### src/rtl/branch_resolve.sv
// branch_resolve: MEM-stage branch/jump resolution driving fetch redirect, flush and link writeback
module branch_resolve #(
    parameter int XLEN           = 32,
    parameter int ALIGN_MASK_BIT = 1
) (
    input  logic            clk,
    input  logic            rst,
    input  logic            valid_ex,
    input  logic            is_branch_ex,
    input  logic            is_jal_ex,
    input  logic            is_jalr_ex,
    input  logic [2:0]      funct3_ex,
    input  logic [XLEN-1:0] rs1_ex,
    input  logic [XLEN-1:0] rs2_ex,
    input  logic [XLEN-1:0] imm_ex,
    input  logic [XLEN-1:0] PC_ex,
    input  logic            stall_mem,
    output logic            branch_mem_if,
    output logic [XLEN-1:0] PC_branch_mem_if,
    output logic            flush_mem,
    output logic [XLEN-1:0] link_mem_wb,
    output logic            link_valid_mem_wb,
    output logic            misalign_mem
);
    logic            valid_q, is_branch_q, is_jal_q, is_jalr_q, fired;
    logic [2:0]      funct3_q;
    logic [XLEN-1:0] rs1_q, rs2_q, imm_q, pc_q;
    logic            cond, taken, misaligned, jump;
    logic [XLEN-1:0] sum, target;

    // Resolve condition, target and alignment from the held slot; jalr wins over jal over branch
    always_comb begin
        cond = funct3_q == 3'b000 ? rs1_q == rs2_q :
               funct3_q == 3'b001 ? rs1_q != rs2_q :
               funct3_q == 3'b100 ? $signed(rs1_q) <  $signed(rs2_q) :
               funct3_q == 3'b101 ? $signed(rs1_q) >= $signed(rs2_q) :
               funct3_q == 3'b110 ? rs1_q <  rs2_q :
               funct3_q == 3'b111 ? rs1_q >= rs2_q : 1'b0;
        jump = is_jal_q | is_jalr_q;
        sum = is_jalr_q ? rs1_q + imm_q : pc_q + imm_q;
        target = is_jalr_q ? {sum[XLEN-1:1], 1'b0} : sum;
        taken = valid_q & (jump | (is_branch_q & cond));
        misaligned = taken & target[ALIGN_MASK_BIT];
    end

    assign branch_mem_if     = taken & ~misaligned & ~fired;
    assign flush_mem         = branch_mem_if;
    assign PC_branch_mem_if  = branch_mem_if ? target : '0;
    assign misalign_mem      = misaligned & ~fired;
    assign link_mem_wb       = valid_q ? pc_q + XLEN'(4) : '0;
    assign link_valid_mem_wb = valid_q & jump & ~misaligned;

    // A stalled slot holds and remembers it already fired; a redirect squashes the wrong-path EX op
    always_ff @(posedge clk or posedge rst) begin
        if (rst) begin
            {valid_q, is_branch_q, is_jal_q, is_jalr_q, fired} <= '0;
            funct3_q <= '0;
            {rs1_q, rs2_q, imm_q, pc_q} <= '0;
        end else if (stall_mem) begin
            fired <= fired | branch_mem_if | misalign_mem;
        end else if (branch_mem_if) begin
            {valid_q, is_branch_q, is_jal_q, is_jalr_q, fired} <= '0;
        end else begin
            valid_q     <= valid_ex;
            is_branch_q <= is_branch_ex;
            is_jal_q    <= is_jal_ex;
            is_jalr_q   <= is_jalr_ex;
            funct3_q    <= funct3_ex;
            rs1_q       <= rs1_ex;
            rs2_q       <= rs2_ex;
            imm_q       <= imm_ex;
            pc_q        <= PC_ex;
            fired       <= 1'b0;
        end
    end
endmodule

### config.mk
export PLATFORM = ihp-sg13g2
export DESIGN_NAME = branch_resolve
export DESIGN_NICKNAME = d
export VERILOG_FILES = /design/src/rtl/branch_resolve.sv
export SDC_FILE = /design/constraint.sdc
export NUM_CORES = 1
export LEC_CHECK = 0
export BUFFER_PORTS_ARGS = -buffer_cell sg13g2_buf_4
export CAP_MARGIN = 10
export CORE_ASPECT_RATIO = 0.6
export CORE_MARGIN = 35
export CORE_UTILIZATION = 51
export CTS_CLUSTER_DIAMETER = 150
export CTS_CLUSTER_SIZE = 4
export DETAILED_ROUTE_END_ITERATION = 10
export PLACE_DENSITY = 0.79
export SLEW_MARGIN = 30
export SYNTH_ARGS = -nofsm -noshare
export SYNTH_HDL_FRONTEND = slang
export SYNTH_SLANG_ARGS = --single-unit
### constraint.sdc
create_clock -name clk -period 3 [get_ports clk]
set_clock_uncertainty 0.1 [all_clocks]
set_input_delay 0.45 -clock clk [delete_from_list [all_inputs] [get_ports clk]]
set_output_delay 0.45 -clock clk [all_outputs]
set_load 0.01 [all_outputs]
==> impl_metrics.json, run 1 <==
{
  "synth_warnings": 1,
  "place_hpwl_um": 36000,
  "worst_ir_drop_vdd_mv": 8.59,
  "ys_ff_latch": 136,
  "clockBufferDepth": 3,
  "ys_top_cells_by_area": "dfrbpq_1 41%, mux2_1 18%, xnor2_1 6.1%, o21ai_1 3.2%, nor2_1 2.7%",
  "place_area_mm2": 0.0195,
  "cp.arrival_ns": 2.76,
  "cts_sinks": 136,
  "cp-end-kind": "output pin",
  "die_w_um": 301,
  "std_cell_rows": 35,
  "syn2layout_area_growth_pct": 41.6,
  "clock-root-buffer": "buf_8",
  "regArea_mm2": 0.00671,
  "gr-total-overflow": 0,
  "via_per_inst": 6.48,
  "die_y_um": 208,
  "rsz0062_at_grt": "yes",
  "nets": 1533,
  "first_global_vias": 8756,
  "cp.required_ns": 2.45,
  "drtIter0Drc": 681,
  "power.density_mw_per_mm2": 420,
  "setup_viol": 31,
  "gp_congestion": 0.571,
  "final_antenna_net_count": 0,
  "report.final.slew_viol_count": 0,
  "netlist-cell-type-count": 35,
  "io_buffers": 204,
  "dpl_worst_slack_ns": -0.0613,
  "grt_pass1_wl_um": 67100,
  "period_needed_ns": 3.31,
  "violations": "max-fanout violations, negative setup slack",
  "coreArea_mm2": 0.0305,
  "first_pass_iters": 5,
  "cts-buffers-inserted": 49,
  "ys.flop_type": "dfrbpq_1",
  "syn_inst": 968,
  "initial_core_util_pct": 53.4,
  "taps": 0,
  "route.detailed.drc": 0,
  "maxCapViolCount": 0,
  "fmax_ghz": 0.302,
  "wl_um": 50400,
  "insertedDiodeCount": 0,
  "final.setup.worst_slack_ns": -0.307,
  "grt_max_degree": 17,
  "num_io_pins": 206,
  "hold_buffers": 0,
  "post-route-period-util_pct": 110,
  "yosysTopAreaCell": "dfrbpq_1",
  "fill_cells": 1151,
  "htreeDepth": 5,
  "multi_input_area_mm2": 0.00907,
  "synth.top_cell.area_share_pct": 40.9,
  "clkLatencyLatePin_ns": 0.38,
  "drive_gt1_share_pct": 30.3,
  "wire_per_inst_um": 36.0,
  "path_clk_slew_ns": 0.03,
  "antenna_found_initial": 0,
  "status": "complete, but fails checks",
  "max_slew.worst_pin.slew_ns": 0.295,
  "grt_use_total_pct": 9.56,
  "cts_tree": "built",
  "vias": 9079,
  "synth_common_cells": "164 x mux2_1, 136 x dfrbpq_1, 68 x xnor2_1",
  "leakagePower_uw": 0.715,
  "netlist_area_mm2": 0.0163,
  "cp_max_fo": 7,
  "synthesis.nets": 1106,
  "worst-setup-path-type": "reg -> out",
  "hp-class": "in -> reg",
  "dieArea_mm2": 0.0626,
  "finalHoldViolCount": 0,
  "maxSlewHeadroom_pct": 88.2,
  "startpoint_type": "register",
  "yosysSeqAreaShare_pct": 40.9,
  "drv_fanout": 1,
  "synth.avg_cell_area_um2": 16.8,
  "yosysMostFrequentCell": "mux2_1",
  "design_area_mm2": 0.0230
}
-- placed cells by master (no fill, tap or decap), types with 4 or more instances in the layout --
cell and n:
buf_8 66, nand2_1 42, dfrbpq_1 109, buf_4 203, a221oi_1 17, a21o_1 18
buf_2 29, a21oi_1 28, and2_1 35, nor2b_1 40, or2_1 11, nor2b_2 5
a22oi_1 9, mux2_2 10, o21ai_1 58, a21oi_2 11, nor2_1 40, buf_1 167
and2_2 4, nor4_2 11, nor2_2 21, xnor2_1 68, mux2_1 154, nor3_1 11
and4_1 5, nand2b_1 35, nand3_1 29, nor3_2 6, nand4_1 9, inv_1 49
buf_16 22, xor2_1 29, dfrbpq_2 27
-- layer usage --
| layer | vias up | routed length, um | global-route usage (%) |
|---|---|---|---|
| Metal2 | 4243 | 24000 | 21.5 |
| Metal1 | 4292 | - | - |
| Metal4 | 19 | 2890 | 0.268 |
| Metal3 | 525 | 23400 | 16.9 |
| Metal5 | - | 122 | 0 |
-- worst max-delay path, stage by stage (launching register included) --
cell and delay (ns):
dfrbpq_2 0.26, buf_8 0.11, buf_8 0.08, mux2_1 0.25, nand3_1 0.10, nand3_1 0.15, o21ai_1 0.18, a221oi_1 0.13
nor4_2 0.17, o21ai_1 0.12, o21ai_1 0.10, nand3_1 0.17, a221oi_1 0.23, o21ai_1 0.11, a21oi_1 0.10, buf_4 0.12
-- report_power, final --
group          switching, uW  total, uW  internal, uW
clock network            712       2300          1590
registers                410       3460          3050
logic                   1880       3920          2040
-- area by class of cell --
cell class	instances	area share, %
Clock buffer	49	6.53
Sequential cell	136	29.1
Multi-Input combinational cell	726	39.4
Clock inverter	8	0.189
Tie cell	1	0.0315
Timing Repair Buffer	438	23.7
Inverter	43	1.03
-- cells by family after synthesis --
family                    after synthesis  synth area share (%)
xor gates and xnor gates               97                  8.65
other                                   1                0.0446
muxes                                 164                  18.3
DFF                                   136                  40.9
buffers and inverters                 105                  5.41
and+or+nand+nor                       324                  17.7
AOI/OAI and AO/OA                     141                  8.93
-- worst paths after layout --
| kind | startpoint | end | slack [ns] | cells past startpoint |
|---|---|---|---|---|
| worst max-delay path | is_jalr_q | PC_branch_mem_if[31] | -0.31 | 15 |
| worst min-delay path | stall_mem | valid_q | 0.15 | 2 |
| worst max register to register | rs2_q[9] | imm_q[28] | 0.18 | 18 |
| worst min register to register | is_jal_q | is_jal_q | 0.18 | 2 |
| max in group asynchronous | rst | imm_q[17] | 1.80 | 5 |
| min in group asynchronous | rst | rs1_q[28] | 0.27 | 2 |
-- state kept, by name, summed over array words and instances (netlist names) --
name and cells:
fired 1, funct3_q 3, imm_q 32, is_branch_q 1, is_jal_q 1, is_jalr_q 1
pc_q 32, rs1_q 32, rs2_q 32, valid_q 1
-- through the flow --
stage | instances | total power [uW] | TNS, ns | hold slack, ns | utilization, %
floorplan | 968 | 5350 | 0 | 0.160 | -
global placement | 1200 | 6270 | 0 | 0.188 | 64.1
detailed placement | 1201 | 6340 | -0.0805 | 0.179 | 64.1
CTS | 1365 | 9040 | -0.256 | 0.131 | 72.9
global route | 1401 | 10000 | -10.23 | 0.106 | 75.6
finish | 1401 | 9680 | -3.35 | 0.148 | 75.6
-- timing repair --
item | 4_1_cts | 5_1_grt
setup endpoints to repair | 50 | 47
resized for setup | 66 | 90
setup buffers | 123 | 46
pin swaps | 59 | 66
Power figures use the tool's default switching activity.
==> run 2: changes to the inputs <==
- CORE_MARGIN: 35 -> 20
- MAX_ROUTING_LAYER: not set -> Metal4
- PLACE_DENSITY: 0.79 -> 0.89
==> run 2 against run 1 <==
Against the previous run:
- the run still ends with max-fanout violations, negative setup slack unresolved
- clock power about the same
- first-iteration DRC count increased by 9.1%
- clock-buffer cell count did not move
- critical path depth up 1
- critical endpoint is now PC_branch_mem_if[25]
==> impl_metrics.json, run 2 (synthesized netlist as in run 1, its figures left out) <==
{
  "leakagePower_uw": 0.725,
  "cts_sinks": 136,
  "via_per_inst": 6.52,
  "clock-root-buffer": "buf_8",
  "place_hpwl_um": 32000,
  "gp_congestion": 0.645,
  "maxSlewHeadroom_pct": 89.4,
  "antenna_found_initial": 0,
  "finalHoldViolCount": 0,
  "dieArea_mm2": 0.0483,
  "cp-end-kind": "output pin",
  "cts_tree": "built",
  "first_global_vias": 8641,
  "syn2layout_area_growth_pct": 40.9,
  "die_y_um": 178,
  "drv_fanout": 1,
  "num_io_pins": 206,
  "coreArea_mm2": 0.0305,
  "cp.required_ns": 2.45,
  "period_needed_ns": 3.39,
  "final_common_cell": "buf_4",
  "status": "complete, but fails checks",
  "grt_max_degree": 17,
  "nets": 1522,
  "worst_ir_drop_vdd_mv": 7.28,
  "drive_gt1_share_pct": 29.2,
  "final_antenna_net_count": 0,
  "hold_ws_ns": 0.151,
  "cp.arrival_ns": 2.84,
  "final.setup.worst_slack_ns": -0.388,
  "wire_per_inst_um": 33.5,
  "report.final.slew_viol_count": 0,
  "mostFrequentLayoutCells": "197 x buf_4, 164 x buf_1, 151 x mux2_1",
  "route.detailed.drc": 0,
  "max_slew.worst_pin.slew_ns": 0.267,
  "final.setup.tns_ns": -5.24,
  "std_cell_rows": 35,
  "rsz0062_at_grt": "yes",
  "taps": 0,
  "grt_pass1_wl_um": 63700,
  "htreeDepth": 5,
  "r2r_cells": 20,
  "initial_core_util_pct": 53.4,
  "startpoint_type": "register",
  "clockBufferDepth": 3,
  "whs_path_depth": 3,
  "cts-buffers-inserted": 49,
  "power.density_mw_per_mm2": 419,
  "clkLatencyLatePin_ns": 0.37,
  "vias": 9064,
  "hp-class": "in -> reg",
  "gr-total-overflow": 0,
  "die_w_um": 271,
  "cp_max_fo": 7,
  "worst-setup-path-type": "reg -> out",
  "io_buffers": 204,
  "drtIter0Drc": 743,
  "wl_um": 46500,
  "maxCapViolCount": 0,
  "violations": "max-fanout violations, negative setup slack",
  "setup_viol": 35,
  "grt_use_total_pct": 16.1,
  "first_pass_iters": 5,
  "post-route-period-util_pct": 113,
  "insertedDiodeCount": 0,
  "fmax_ghz": 0.295,
  "path_clk_slew_ns": 0.03
}
-- run 2: cell count changes in the layout (fill, tap and decap cells not counted), moves of 4 or more --
cell,previous run,this run
buf_4,203,197
nor2_1,40,36
dfrbpq_1,109,127
dfrbpq_2,27,9
nor2_2,21,25
-- run 2: power breakdown --
part | internal [uW] | switching [uW] | total (uW)
Sequential | 3030 | 402 | 3430
Clock | 1590 | 703 | 2290
Combinational | 2030 | 1850 | 3880
-- run 2: layout make-up --
type,count,area [um^2]
Timing Repair Buffer,427,5360
Inverter,43,249
Clock buffer,49,1500
Tie cell,1,7.26
Fill cell,1141,7560
Sequential cell,136,6680
Multi-Input combinational cell,726,9080
Clock inverter,8,43.5
-- run 2: layer usage --
layer / GRT usage [%] / up-vias / wire length (um)
Metal1: - / 4278 / -
Metal2: 28.8 / 4170 / 22600
Metal3: 18.3 / 616 / 20000
Metal4: 0.394 / 0 / 3920
Metal5: - / - / 0
-- run 2: path summary, 6_finish.rpt --
check / start / endpoint / slack, ns
min in group asynchronous: rst / rs2_q[31] / 0.39
max: is_jalr_q / PC_branch_mem_if[25] / -0.39
max reg2reg: rs1_q[9] / pc_q[3] / 0.09
max in group asynchronous: rst / pc_q[12] / 1.77
min reg2reg: is_jal_q / is_jal_q / 0.18
min: valid_ex / valid_q / 0.15
-- run 2: through the flow --
| step | total power (uW) | setup slack, ns | cells | utilization (%) | area, um^2 |
|---|---|---|---|---|---|
| after floorplan | 5350 | 0.225 | 968 | - | 16300 |
| after global placement | 6150 | 0.0658 | 1200 | 63.7 | 19400 |
| after detailed placement | 6260 | -0.0970 | 1200 | 63.7 | 19400 |
| after CTS | 8940 | -0.0846 | 1344 | 72.1 | 22000 |
| after global routing | 9960 | -0.497 | 1390 | 75.2 | 22900 |
| final | 9610 | -0.388 | 1390 | 75.2 | 22900 |
-- run 2: critical path, stage by stage, from the launching register on --
cell and delay (ns):
dfrbpq_2 0.26, buf_8 0.12, mux2_2 0.19, xnor2_1 0.13, buf_2 0.10, nor4_2 0.20, o21ai_1 0.13, a221oi_1 0.21
nor4_2 0.09, o21ai_1 0.18, buf_2 0.16, a21o_1 0.12, o21ai_1 0.09, o21ai_1 0.20, xor2_1 0.12, nor2_1 0.07
buf_4 0.11
-- run 2: repair_timing --
action | 4_1_cts | 5_1_grt
setup endpoints to repair | 40 | 168
resized for setup | 65 | 97
setup buffers | 92 | 64
hold buffers | 0 | 0
pin swaps | 52 | 81
